===== src/rtl/alu_pkg.sv =====
// rtl/alu_pkg.sv - shared op, state and flag encodings for alu_seq
package alu_pkg;

    typedef enum logic [2:0] {
        OP_ADD = 3'b000,
        OP_SUB = 3'b001,
        OP_AND = 3'b010,
        OP_OR  = 3'b011,
        OP_XOR = 3'b100,
        OP_SHL = 3'b101,
        OP_SHR = 3'b110,
        OP_MUL = 3'b111
    } op_t;

    typedef enum logic [1:0] {
        ST_IDLE = 2'b00,
        ST_EXEC = 2'b01,
        ST_MUL  = 2'b10,
        ST_DONE = 2'b11
    } state_t;

    localparam int FLAG_N = 3;
    localparam int FLAG_Z = 2;
    localparam int FLAG_C = 1;
    localparam int FLAG_V = 0;

    function automatic logic [3:0] pack_flags(input logic n, input logic z,
                                              input logic c, input logic v);
        logic [3:0] f;
        f         = '0;
        f[FLAG_N] = n;
        f[FLAG_Z] = z;
        f[FLAG_C] = c;
        f[FLAG_V] = v;
        return f;
    endfunction

endpackage


===== src/rtl/mul_iter.sv =====
// rtl/mul_iter.sv - shift-add multiplier, one multiplier bit per step
module mul_iter #(
    parameter int WIDTH = 16,
    localparam int CW = $clog2(WIDTH) + 1
) (
    input  logic               clk,
    input  logic               rst_n,
    input  logic               load,
    input  logic               step,
    input  logic [WIDTH-1:0]   a,
    input  logic [WIDTH-1:0]   b,
    output logic [CW-1:0]      count,
    output logic [2*WIDTH-1:0] product
);

    logic [2*WIDTH-1:0] acc;
    logic [2*WIDTH-1:0] mcand;
    logic [WIDTH-1:0]   mplier;

    // product includes the current step's partial term, so the final step's
    // value is available to the caller at the same edge that consumes it
    assign product = mplier[0] ? (acc + mcand) : acc;

    always_ff @(posedge clk or negedge rst_n) begin
        if (!rst_n) begin
            acc    <= '0;
            mcand  <= '0;
            mplier <= '0;
            count  <= '0;
        end else if (load) begin
            acc    <= '0;
            mcand  <= {{WIDTH{1'b0}}, a};
            mplier <= b;
            count  <= '0;
        end else if (step) begin
            acc    <= product;
            mcand  <= mcand << 1;
            mplier <= mplier >> 1;
            count  <= count + CW'(1);
        end
    end

endmodule


===== src/rtl/alu_seq.sv =====
// rtl/alu_seq.sv - sequential ALU with single-cycle ops and iterative multiply
module alu_seq
    import alu_pkg::*;
#(
    parameter int WIDTH  = 16,
    parameter int MUL_EN = 1
) (
    input  logic             Clock,
    input  logic             Resetn,
    input  logic             start,
    input  logic [2:0]       op,
    input  logic [WIDTH-1:0] A,
    input  logic [WIDTH-1:0] Buswires,
    output logic             busy,
    output logic             done,
    output logic [WIDTH-1:0] result,
    output logic [3:0]       flags
);

    localparam int CW  = $clog2(WIDTH) + 1;
    localparam int MSB = WIDTH - 1;

    state_t             state, state_nxt;
    op_t                op_q;
    logic [WIDTH-1:0]   a_q, b_q;
    logic [CW-1:0]      mul_count;
    logic [2*WIDTH-1:0] mul_product;
    logic               mul_last;

    logic [WIDTH:0]     sum;
    logic [WIDTH-1:0]   alu_res, wr_res;
    logic               alu_c, alu_v, wr_c, wr_v, wr_en;

    generate
        if (MUL_EN != 0) begin : g_mul
            mul_iter #(.WIDTH(WIDTH)) u_mul (
                .clk     (Clock),
                .rst_n   (Resetn),
                .load    (state == ST_IDLE && start),
                .step    (state == ST_MUL),
                .a       (A),
                .b       (Buswires),
                .count   (mul_count),
                .product (mul_product)
            );
        end else begin : g_nomul
            assign mul_count   = '0;
            assign mul_product = '0;
        end
    endgenerate

    assign mul_last = (mul_count == CW'(WIDTH - 1));
    assign busy     = (state != ST_IDLE);
    assign done     = (state == ST_DONE);

    always_comb begin
        state_nxt = state;
        case (state)
            ST_IDLE: if (start) state_nxt = (op == OP_MUL && MUL_EN != 0) ? ST_MUL : ST_EXEC;
            ST_EXEC: state_nxt = ST_DONE;
            ST_MUL:  if (mul_last) state_nxt = ST_DONE;
            ST_DONE: state_nxt = ST_IDLE;
            default: state_nxt = ST_IDLE;
        endcase
    end

    always_comb begin
        sum     = '0;
        alu_res = '0;
        alu_c   = 1'b0;
        alu_v   = 1'b0;
        case (op_q)
            OP_ADD: begin
                sum     = {1'b0, a_q} + {1'b0, b_q};
                alu_res = sum[WIDTH-1:0];
                alu_c   = sum[WIDTH];
                alu_v   = (a_q[MSB] == b_q[MSB]) && (alu_res[MSB] != a_q[MSB]);
            end
            OP_SUB: begin
                alu_res = a_q - b_q;
                alu_c   = (a_q >= b_q);
                alu_v   = (a_q[MSB] != b_q[MSB]) && (alu_res[MSB] != a_q[MSB]);
            end
            OP_AND: alu_res = a_q & b_q;
            OP_OR:  alu_res = a_q | b_q;
            OP_XOR: alu_res = a_q ^ b_q;
            OP_SHL: begin
                alu_res = {a_q[WIDTH-2:0], 1'b0};
                alu_c   = a_q[MSB];
            end
            OP_SHR: begin
                alu_res = {1'b0, a_q[WIDTH-1:1]};
                alu_c   = a_q[0];
            end
            // MUL only reaches EXEC when the multiplier is not built
            default: alu_res = '0;
        endcase
    end

    always_comb begin
        wr_en  = (state == ST_EXEC) || (state == ST_MUL && mul_last);
        wr_res = alu_res;
        wr_c   = alu_c;
        wr_v   = alu_v;
        if (state == ST_MUL) begin
            wr_res = mul_product[WIDTH-1:0];
            wr_c   = |mul_product[2*WIDTH-1:WIDTH];
            wr_v   = 1'b0;
        end
    end

    always_ff @(posedge Clock or negedge Resetn) begin
        if (!Resetn) begin
            state  <= ST_IDLE;
            op_q   <= OP_ADD;
            a_q    <= '0;
            b_q    <= '0;
            result <= '0;
            flags  <= '0;
        end else begin
            state <= state_nxt;
            if (state == ST_IDLE && start) begin
                op_q <= op_t'(op);
                a_q  <= A;
                b_q  <= Buswires;
            end
            if (wr_en) begin
                result <= wr_res;
                flags  <= pack_flags(wr_res[MSB], wr_res == '0, wr_c, wr_v);
            end
        end
    end

endmodule


===== config.mk =====
export PLATFORM = asap7
export DESIGN_NAME = alu_seq
export DESIGN_NICKNAME = d
export VERILOG_FILES = /design/src/rtl/alu_pkg.sv /design/src/rtl/mul_iter.sv /design/src/rtl/alu_seq.sv
export SDC_FILE = /design/constraint.sdc
export NUM_CORES = 1
export LEC_CHECK = 0
export BUFFER_PORTS_ARGS = -buffer_cell BUFx4_ASAP7_75t_R
export CELL_PAD_IN_SITES_DETAIL_PLACEMENT = 1
export CELL_PAD_IN_SITES_GLOBAL_PLACEMENT = 1
export CORE_MARGIN = 1
export CORE_UTILIZATION = 55
export CORNER = WC
export DETAILED_ROUTE_END_ITERATION = 12
export GPL_ROUTABILITY_DRIVEN = 0
export PLACE_DENSITY = 0.95
export SYNTH_ARGS = -nofsm -noshare
export SYNTH_HDL_FRONTEND = slang
export SYNTH_HIERARCHICAL = 1
export SYNTH_MINIMUM_KEEP_SIZE = 0
export SYNTH_SLANG_ARGS = --single-unit

===== constraint.sdc =====
# times in ps, capacitances in fF
create_clock -name Clock -period 2260 [get_ports Clock]
set_input_delay 452 -clock Clock [delete_from_list [all_inputs] [get_ports Clock]]
set_output_delay 452 -clock Clock [all_outputs]
set_load 2 [all_outputs]

Yosys cells after proc, flatten, opt, wreduce, memory -nomap -nowiden --
Index checks and enable logic that the tools add are counted. Widths: inputs -> output; s select.
Cells by class: add/sub/neg operators 4, order comparisons 1, equal/unequal tests 17, muxes and demuxes 19, bitwise operators 3, reductions and logical operators 12
Operators with widths (number):
- $mux 32 | 5
- $pmux 16 s7 | 1
- $mux 16 | 3
- $add 32x32->32 | 1
- $add 16x16->17 | 1
- $and 16x16->16 | 1
- $ge 16x16->1 | 1
- $logic_not 16->1 | 1
- $or 16x16->16 | 1
- $reduce_or 16->1 | 1
- $sub 16x16->16 | 1
- $xor 16x16->16 | 1
- $eq 3x3->1 const B | 4
- $mux 5 | 2
- $pmux 2 s4 | 1
- $eq 3x2->1 const B | 2
- $mux 2 | 3
- $add 5x1->5 const B | 1
- $eq 5x4->1 const B | 1
- $eq 2x2->1 const B | 2
- $logic_and 1x1->1 | 4
- $ne 2x2->1 const B | 2
- $pmux 1 s4 | 1
- $reduce_bool 2->1 | 2
- 10 further kinds | 13
Word-level totals: register bits 142, input port bits 38, word-level logic and storage cells 66

Logic depth before layout (Yosys ltp) --
Gate-level depths: netlist of run 1.
depth after elaboration 5, mapped depth 16, depth with buffers taken out 15

Cells and area by module --
Netlist of run 1, hierarchy kept.
Modules (own cells, without submodules):
- mul_iter | times used 1, cells an instance 921, area each 117.486 um^2, sequential area each 32.222 um^2
- alu_seq | times used 1, cells an instance 671, area each 82.537 um^2, sequential area each 21.228 um^2

Worst setup path before layout of run 1 --
OpenSTA, ideal clock, no wires.
kind register -> register, start point reg g_mul.u_mul.mcand[0], end point reg flags[1], setup time 14.4 ps, arrival time 848.5 ps, path slack 1397.1 ps, stages on the path, launching flop included 16, clock period less this slack 862.9 ps, cells stage by stage DFFASRHQNx1 > NOR2x1 > FAx1 > MAJx2 > MAJx2 > NOR3x1 > OA21x2 > OR3x2 > OR5x1 > NAND3x1 > XNOR2x2 > OR4x1 > OR5x1 > OR5x1 > OAI21x1 > OAI22x1
On the way: longest elaborated chain between the ends 4
Ends and longest elaborated chain:
- start, declared | line mul_iter.sv:17 | logic [2*WIDTH-1:0] mcand;
- start signal, assigned | line mul_iter.sv:32 | mcand <= {{WIDTH{1'b0}}, a};
- start signal, assigned | line mul_iter.sv:37 | mcand <= mcand << 1;
- $add 32x32->32 | line mul_iter.sv:22 | assign product = mplier[0] ? (acc + mcand) : acc;
- $mux 32 | line mul_iter.sv:22
- net mul_product[28] | line alu_seq.sv:27 | logic [2*WIDTH-1:0] mul_product;
- $reduce_or 16->1 | line alu_seq.sv:107 | wr_c = |mul_product[2*WIDTH-1:WIDTH];
- $mux 1 | line alu_seq.sv:105 | if (state == ST_MUL) begin
- end signal, assigned | line alu_seq.sv:129 | flags <= pack_flags(wr_res[MSB], wr_res == '0, wr_c, wr_v);
- end, declared | line alu_seq.sv:17 | output logic [3:0] flags
The timed path passes the listed nets, and every way through them passes these cells. A chain may end at the register's enable or synchronous reset.

Worst setup path after layout of run 1 --
start point reg state[1], end point reg flags[2]
On the way: longest elaborated chain between the ends 3, elaborated cells on any way between the ends 6, those cells by class eq/ne: 2; mux: 1; reduce/logical: 3
Ends and longest elaborated chain:
- start, declared | line alu_seq.sv:23 | state_t state, state_nxt;
- start signal, assigned | line alu_seq.sv:121 | state <= state_nxt;
- $eq 2x2->1 | line alu_seq.sv:101, alu_seq.sv:105
- $mux 16 or $logic_and 1x1->1 (tied branches) | line alu_seq.sv:105, alu_seq.sv:101
- $logic_not 16->1 or $logic_or 1x1->1 (tied branches) | line alu_seq.sv:129, alu_seq.sv:101
Parallel ways exist; a longest one is shown, timed or not.

==> impl_metrics.yaml, run 1 <==
status:
  status: "finished, final reports clean"
sta:
  relSlewSlack: 0.2005
  worstMarginPinSlew_ps: 255.8
  fin_crit_sh: 0.4455
  slew_violations: 0
  fin_crit_ps: 1007
  rsz0062_at_grt: "false"
  max_freq_ghz: 0.9933
  setup_tns_ps: 0
  fin_ws_ps: 1253
  fin_skew_ps: 8.429
  finalHoldViolations: 0
  setup_viol: 0
cells_and_area:
  final_util: 0.5829
  layout-drive-gt1-share: 0.3481
  final_cell_mix: "DFFASRHQNx1, TIEHIx1, AO21x1, INVx1"
  fin_nets: 1697
  final_area_sq_um: 209.4
  n_antenna_cell: 0
  num-fill-cells: 2553
  area_growth_pct: 4.694
worst_setup_path:
  r2r_end: "flags[2]$_DFFE_PN0P_"
  cp.arrival_ps: 1103
  worstPathMaxFanout: 49
  required_ps: 2356
  r2r_start: "state[1]$_DFFE_PN0P_"
  path_class: "reg2reg"
  r2r_setup_slack_ps: 1253
  worst_r2r_path_depth: 12
  critPathCaptureType: "register"
  worstSetupStartpointType: "register"
hold_path:
  hp-class: "reg2reg"
  worstHoldPathCells: 1
  min-delay-start: "result[8]$_DFFE_PN0P_"
  min_to: "result[8]$_DFFE_PN0P_"
clocking:
  cts-root-buf: "BUFx4"
  clk_path_buf_depth: 2
  cts_setup_buffers: 0
  cts.reportedPaths.clkPinSlew_ps: 26
  cts.sinks: 141
  clk_latency_ps: 130
  htreeDepth: 4
  tritoncts: "built"
  cts_inserted_buffers: 17
  postCtsHoldBufs: 0
  ctsResizeCount: 0
die:
  die_area_sq_um: 443.9
  io_pins: 60
  start_util: 0.5568
  fp.dieW_um: 21.07
  rows: 70
  design.core.area_sq_um: 359.3
  dieHeight_um: 21.07
grt:
  grt_overflow: 0
  grt_pass1_vias: 14310
  grt_max_degree: 81
  grt_pass1_wl_um: 7948
  gr-usage-all-layers: 0.1419
placed_design:
  port_buffers: 59
  place_area_sq_um: 203.3
  dp_hpwl_um: 3658
  dp_slack_ps: 1293
synth:
  netlist_area_sq_um: 200.0
  yosysWarnings: 33
  yosysSeqAreaShare: 0.2672
  synth.distinct_cells: 54
  synth_flop_cell: "DFFASRHQNx1"
  async_reset_ff_frac: 1.000
  synth-simple-area-share: 0.2461
  syn_inst: 1592
  synth-seq-cells: 141
  synth_fa_ha_area_frac: 0.03324
  avgSynthCellArea_sq_um: 0.1256
  synth_comb_area_leader: "compound AO/OA/AOI/OAI gates"
  synth_compound_area_frac: 0.2703
  synthXorXnorAreaFrac: 0.08215
detailed_routing:
  vias: 15840
  wl_per_cell_um: 2.862
  via_per_inst: 8.758
  drc: 0
  wl_m4_um: 712
  first_iter_violations: 523
  ant_nets: 0
  wl_m3_um: 2618
  finalWirelength_um: 5178
  m2_length_um: 1771
  drt_pass1_iterations: 4
job:
  cap_violations: 0
-- cell usage after synthesis (49+ instances only) --
| library cell | instances | area, sq um |
|---|---|---|
| DFFASRHQNx1 | 141 | 53.45 |
| AO21x1 | 131 | 11.46 |
| INVx1 | 130 | 5.686 |
| BUFx2 | 126 | 9.185 |
| NAND2x1 | 115 | 10.06 |
| OA211x2 | 115 | 13.41 |
| NOR2x1 | 96 | 8.398 |
| AND2x2 | 85 | 7.436 |
| OR3x1 | 63 | 5.511 |
| OAI21x1 | 52 | 6.065 |
| OA21x2 | 50 | 5.103 |
| XNOR2x2 | 49 | 7.859 |
-- routing by layer --
layer,share of wire,global-route usage
M6,0,0
M4,0.14,0.03607
M7,0,0
M2,0.34,0.3380
M3,0.51,0.2934
M5,0.015,0.02183
-- kinds of logic (layout without fill, tap and decap cells) --
family          after synthesis  in the layout
xor+xnor                    102            102
simple gates                531            531
other cells                   2            141
flops                       141            141
buf+inv                     300            238
compound gates              467            467
fa+ha+maj                    49             49
-- worst max-delay path, cell delays in order (launching register included) --
cell	delay, ps
DFFASRHQNx1	148
INVx1	68
NAND2x1	31
BUFx2	90
INVx4	107
BUFx3	125
OR3x1	71
OA33x2	60
OR5x1	80
NOR2x1	24
AND3x1	42
AND5x1	61
AO32x1	37
-- stage by stage --
step                      std cells  hold WS [ps]
after floorplan                1731         79.05
after global placement         1777         82.43
after detailed placement       1777         83.23
after CTS                      1809         82.95
after global routing           1809         84.16
final                          1809         81.91
-- registers in the layout, summed over array words and instances, names as in the netlist --
register	cells
a_q	16
b_q	16
flags	3
g_mul.u_mul/acc	32
g_mul.u_mul/count	5
g_mul.u_mul/mcand	32
g_mul.u_mul/mplier	16
op_q	3
result	16
state	2
-- how the worst max path moves through the flow --
stage                                     startpoint                   end  slack, ps  cells past startpoint
finish                          state[1]$_DFFE_PN0P_  flags[2]$_DFFE_PN0P_       1253                     12
global route                    state[1]$_DFFE_PN0P_  flags[2]$_DFFE_PN0P_       1223                     12
CTS                             state[1]$_DFFE_PN0P_  flags[2]$_DFFE_PN0P_       1278                     12
detailed placement              state[1]$_DFFE_PN0P_  flags[2]$_DFFE_PN0P_       1293                     12
global placement                state[1]$_DFFE_PN0P_  flags[2]$_DFFE_PN0P_       1310                     12
floorplan           g_mul.u_mul/mcand[0]$_DFFE_PN0P_  flags[1]$_DFFE_PN0P_       1397                     15
-- final cells by class --
class / count / area (sq um) / area share
well taps: 140 / 4.082 / 0.01949
clock buffers: 18 / 3.441 / 0.01643
clock inverters: 14 / 2.712 / 0.01295
inverters: 132 / 5.919 / 0.02827
repair buffers: 74 / 7.275 / 0.03474
tie cells: 141 / 6.167 / 0.02945
multi-input cells: 1149 / 126.4 / 0.6034
flip-flops and latches: 141 / 53.45 / 0.2552
Power of run 1 is not shown: default switching activity piles up to over one toggle a cycle in this logic, so the estimate is an artifact.
==> run 2: changes to the inputs <==
- ABC_AREA: not set -> 1
- CORE_UTILIZATION: 55 -> 50
- PLACE_DENSITY: 0.95 -> 0.9
- clock period: 2260 -> 955 ps (I/O delays scaled with it)
==> run 2 against run 1 <==
Net effect: design area rose by 5.5%; via count fell by 1.3%; non-clock buffer count fell by 1; die area rose by 12%; sequential share of layout area fell by 1.3 points; clock-buffer cell count rose by 3; synthesized cell count rose by 7.7%; flip-flop and latch count did not move; cell count rose by 11%; critical path depth fell by 5.
==> impl_metrics.yaml, run 2 <==
status:
  status: "finished, final reports clean"
detailed_routing:
  wl_m4_um: 703
  via_per_inst: 7.768
  first_iter_violations: 303
  wl_m3_um: 2492
  ant_nets: 0
  vias: 15650
  drt_pass1_iterations: 4
  m2_length_um: 2018
  finalWirelength_um: 5286
  drc: 0
  wl_per_cell_um: 2.625
grt:
  grt_pass1_vias: 14360
  gr-usage-all-layers: 0.1288
  grt_overflow: 0
  grt_pass1_wl_um: 8067
  grt_max_degree: 86
worst_setup_path:
  slowest_stage: "DFFASRHQNx1"
  required_ps: 1074
  crit_buf_inv: 2
  path_class: "reg2reg"
  slowest_delay_ps: 185
  worstPathMaxFanout: 30
  cp_common_cell: "NAND2x1"
  cp.arrival_ps: 835
  worstSetupStartpointType: "register"
  critPathCaptureType: "register"
  r2r_setup_slack_ps: 238
  crit_path_cell_trace: "NOR2x2 -> INVx2 -> NAND2x1 -> NAND2x1 -> BUFx2 -> NOR2x1 -> AO21x1"
  critical_path.top_delay_family: "simple AND/OR/NAND/NOR gates"
synth:
  synth_commonest_cells: "NOR2x1, INVx1, NAND2x1, OAI21x1, AO21x1"
  synthTopCellsByArea: "DFFASRHQNx1, NOR2x1, OAI21x1, AOI21x1, NAND2x1"
  yosys.area.top_type: "DFFASRHQNx1"
  synth_top_area_frac: 0.2601
  synth.distinct_cells: 48
  yosysMostFrequentCell: "NOR2x1"
  yosysWarnings: 33
  synth-seq-cells: 141
  yosysSeqAreaShare: 0.2601
  syn_inst: 1715
  avgSynthCellArea_sq_um: 0.1198
  synth_flop_cell: "DFFASRHQNx1"
  netlist_area_sq_um: 205.5
  async_reset_ff_frac: 1.000
clocking:
  cts_setup_buffers: 0
  clk_path_buf_depth: 2
  tritoncts: "built"
  cts.sinks: 141
  ctsResizeCount: 0
  postCtsHoldBufs: 0
  cts.reportedPaths.clkPinSlew_ps: 25
  cts_inserted_buffers: 17
  clk_latency_ps: 132
  htreeDepth: 4
  cts-root-buf: "BUFx4"
cells_and_area:
  layout-drive-gt1-share: 0.1919
  area_growth_pct: 7.449
  n_antenna_cell: 0
  layout_commonest_cell: "NOR2x1"
  final_util: 0.5473
  fin_nets: 1894
  reg_top3: "g_mul.u_mul/acc (32), g_mul.u_mul/mcand (32)"
  seq_area_sq_um: 53.45
  final_cell_mix: "NOR2x1, INVx1, NAND2x1, OAI21x1, AO21x1"
  multiInputGateArea_sq_um: 132.8
  num-fill-cells: 2957
die:
  die_area_sq_um: 496.1
  io_pins: 60
  design.core.area_sq_um: 403.5
  dieHeight_um: 22.27
  rows: 74
  start_util: 0.5093
  fp.dieW_um: 22.27
sta:
  fin_skew_ps: 9.087
  slew_violations: 0
  finalHoldViolations: 0
  fin_crit_sh: 0.7503
  max_freq_ghz: 1.396
  relSlewSlack: 0.1734
  setup_viol: 0
  fin_ws_ps: 238.5
  worstMarginPinSlew_ps: 264.5
  rsz0062_at_grt: "false"
  fin_crit_ps: 716.5
  setup_tns_ps: 0
placed_design:
  dp_hpwl_um: 4199
  port_buffers: 59
  dp_slack_ps: 261.6
power:
  powerDensity_nw_per_um2: 6879
  ir_drop_mv: 2.499
  power.leakage_nw: 2211
  power_mw: 1.519
hold_path:
  hp-class: "in2async"
job:
  cap_violations: 0
## run 2: cell types whose count changed after synthesis, sizes merged, moves of 20 or more
cell,change
NOR2,+156
OA211,-114
INV,+113
OAI21,+112
AOI21,+109
BUF,-75
NAND2,+72
AND2,-49
OR3,-47
OR2,-31
MAJ,-29
AND4,-25
AO22,+20
## run 2: metal layers
layer	share of wire	track usage	vias up
M1	-	-	5687
M2	0.38	0.3245	8806
M3	0.47	0.2485	1088
M4	0.13	0.03679	64
M5	0.014	0.01914	0
M6	0	0	0
M7	0	0	-
## run 2: per-stage QoR
stage / hold slack [ps] / std cells / cell area (sq um)
floorplan: 79.97 / 1854 / 211.6
global placement: 86.70 / 1982 / 215.0
detailed placement: 88.69 / 1982 / 215.0
CTS: 66.84 / 2014 / 220.8
global route: 58.03 / 2014 / 220.8
finish: 64.64 / 2014 / 220.8
## run 2: power breakdown
part	total (mW)	leakage [nW]	switching, mW	internal (mW)
clock network	0.139	103	0.0639	0.0746
logic	1.09	1800	0.656	0.434
registers	0.289	311	0.0879	0.201
total	1.52	2210	0.807	0.710
## run 2: cell families after synthesis
logic type / Yosys count / share of synthesized area
AOI/OAI and AO/OA: 562 / 0.3033
xor gates and xnor gates: 91 / 0.07158
adders and majority gates: 20 / 0.01383
buffers and inverters: 338 / 0.09336
DFF: 141 / 0.2601
other: 2 / 0.0004257
and+or+nand+nor: 561 / 0.2574
## run 2: cell type report
class,count,area share
Multi-Input combinational cell,1234,0.6013
Sequential cell,141,0.2420
Inverter,245,0.04998
Timing Repair Buffer,73,0.03268
Tie cell,141,0.02793
Tap cell,148,0.01954
Clock buffer,21,0.01822
Clock inverter,11,0.008253
## run 2: path summary, 6_finish.rpt
check	from	depth (start not counted)	end
worst max-delay path	state[1]$_DFFE_PN0P_	7	result[3]$_DFFE_PN0P_
worst min-delay path	Resetn	1	g_mul.u_mul/mcand[22]$_DFFE_PN0P_
worst max register to register	state[1]$_DFFE_PN0P_	7	result[3]$_DFFE_PN0P_
worst min register to register	g_mul.u_mul/mcand[31]$_DFFE_PN0P_	1	g_mul.u_mul/mcand[31]$_DFFE_PN0P_
max in group asynchronous	Resetn	2	g_mul.u_mul/mcand[15]$_DFFE_PN0P_
min in group Clock	g_mul.u_mul/mcand[31]$_DFFE_PN0P_	1	g_mul.u_mul/mcand[31]$_DFFE_PN0P_
No activity file was read; power rests on OpenSTA's default activity.
==> run 3: changes to the inputs <==
- ABC_AREA: 1 -> 0
- CORE_UTILIZATION: 50 -> 46
- PLACE_DENSITY: 0.9 -> 0.87
- clock period: 955 -> 592 ps (I/O delays scaled with it)
==> run 3 against run 2 <==
Net effect: the flow now finishes with violations (negative setup slack); core utilization is 2.9 points higher; worst hold slack got worse by 56 ps; register-to-register slack got worse by 480 ps; design area up 11%; global-route usage grew 1.1 points; setup slack got worse by 480 ps; clock skew is 7.5 ps higher; clock-buffer cell count fell by 3; critical path depth grew 8; die area up 5.3%; routed wire length is 24% higher; fmax down 14%; critical path type unchanged; largest cell class unchanged.
==> impl_metrics.yaml, run 3 (synthesized netlist as in run 1, its figures left out) <==
placed_design:
  dp_hpwl_um: 4566
  place_area_sq_um: 235.1
  port_buffers: 59
detailed_routing:
  drt_pass1_iterations: 5
  via_per_inst: 8.206
  first_iter_violations: 487
  finalWirelength_um: 6538
  drc: 0
  vias: 18540
  ant_nets: 0
  wl_per_cell_um: 2.894
worst_setup_path:
  worstSetupStartpointType: "register"
  critPathCaptureType: "register"
  cp.arrival_ps: 955
  path_class: "reg2reg"
  worstPathMaxFanout: 4
  r2r_setup_slack_ps: -239
  required_ps: 716
cells_and_area:
  n_antenna_cell: 0
  reg_top3: "g_mul.u_mul/acc (32), g_mul.u_mul/mcand (32)"
  layout_commonest_cell: "BUFx2"
  fin_nets: 2136
  final_area_sq_um: 245.9
  layout-drive-gt1-share: 0.4888
  final_cell_mix: "BUFx2, DFFASRHQNx1, TIEHIx1, AO21x1, INVx1"
  area_growth_pct: 22.92
sta:
  worstMarginPinSlew_ps: 187.0
  fin_crit_ps: 830.8
  fin_skew_ps: 16.57
  fin_crit_sh: 1.403
  finalHoldViolations: 0
  slew_violations: 0
  max_freq_ghz: 1.204
  fin_ws_ps: -238.8
  rsz0062_at_grt: "true"
  setup_viol: 33
  relSlewSlack: 0.4155
clocking:
  clk_path_buf_depth: 2
  tritoncts: "built"
  cts.sinks: 141
  clk_latency_ps: 146
  cts-root-buf: "BUFx4"
  cts_inserted_buffers: 17
  htreeDepth: 4
  cts.reportedPaths.clkPinSlew_ps: 26
hold_path:
  hp-class: "in2async"
die:
  start_util: 0.4689
  dieHeight_um: 22.85
  die_area_sq_um: 522.2
  design.core.area_sq_um: 426.6
  io_pins: 60
  rows: 76
  fp.dieW_um: 22.85
grt:
  grt_max_degree: 51
  grt_pass1_wl_um: 9266
  grt_pass1_vias: 16750
  grt_overflow: 0
  gr-usage-all-layers: 0.1396
status:
  status: "complete, but fails checks"
  failed_checks: "negative setup slack"
job:
  cap_violations: 0
[run 3: cell count changes in the layout (fill, tap and decap cells not counted), moves of 29 or more]
cell / previous run / this run
AOI21x1: 131 / 22
BUFx2: 12 / 332
NAND2x1: 170 / 115
AND2x2: 35 / 81
NOR2x1: 238 / 96
OR2x2: 5 / 36
OR3x1: 19 / 63
BUFx3: 0 / 83
BUFx6f: 1 / 34
OA211x2: 1 / 115
MAJx2: 17 / 46
INVx1: 226 / 118
OAI21x1: 164 / 52
[run 3: critical path, stage by stage (launching register included)]
cell         delay [ps]
DFFASRHQNx1         110
INVx2                27
FAx1                 48
MAJx2                50
MAJx2                42
NOR3x1               25
OA21x2               43
OR3x2                57
OR5x1                83
NAND3x1              37
XNOR2x2              63
OR4x1                52
OR5x1                61
OR5x1                68
OAI21x1              25
OAI22x1              25
[run 3: layout make-up]
class | count | area [sq um]
clock buffer | 18 | 3.572
multi-input combinational | 1149 | 126.9
clock inverter | 13 | 2.158
tie | 141 | 6.167
fill | 3129 | 180.7
sequential | 141 | 53.45
timing repair buffer | 513 | 43.13
inverter | 132 | 6.036
tap | 152 | 4.432
[run 3: worst paths after layout]
check / cells after the start / to / startpoint
min: 2 / g_mul.u_mul/acc[21]$_DFFE_PN0P_ / Resetn
min in group Clock: 2 / a_q[13]$_DFFE_PN0P_ / A[13]
max in group asynchronous: 3 / g_mul.u_mul/count[2]$_DFFE_PN0P_ / Resetn
min reg2reg: 1 / result[8]$_DFFE_PN0P_ / result[8]$_DFFE_PN0P_
max: 15 / flags[1]$_DFFE_PN0P_ / g_mul.u_mul/acc[1]$_DFFE_PN0P_
max reg2reg: 15 / flags[1]$_DFFE_PN0P_ / g_mul.u_mul/acc[1]$_DFFE_PN0P_
[run 3: through the flow]
stage / cells / util / setup slack [ps] / TNS (ps) / hold slack [ps]
6_report: 2259 / 0.5763 / -238.8 / -2371 / 8.662
5_1_grt: 2259 / 0.5763 / -242.2 / -2623 / -5.802
2_1_floorplan: 1731 / - / -245.2 / -647.8 / 79.05
4_1_cts: 2239 / 0.5705 / -208.4 / -1775 / 8.653
3_5_place_dp: 2190 / 0.5512 / -228.6 / -1580 / 85.73
3_3_place_gp: 2190 / 0.5512 / -213.3 / -1278 / 83.42
[run 3: per-layer routing]
| layer | routed length, um | up-vias | global-route usage |
|---|---|---|---|
| M7 | 0 | - | 0 |
| M6 | 0 | 0 | 0 |
| M5 | 206 | 2 | 0.03210 |
| M4 | 891 | 185 | 0.04088 |
| M3 | 3336 | 1632 | 0.2909 |
| M2 | 2103 | 10320 | 0.3145 |
| M1 | - | 6401 | - |
[run 3: repair_timing]
item,4_1_cts,5_1_grt
endpoints found under the hold margin,45,0
hold buffers,1,0
setup buffers,20,27
endpoints found under the setup margin,36,40
pin swaps,33,28
resized for setup,51,40
gates cloned,0,0
Power of run 3 is left out for the same reason.
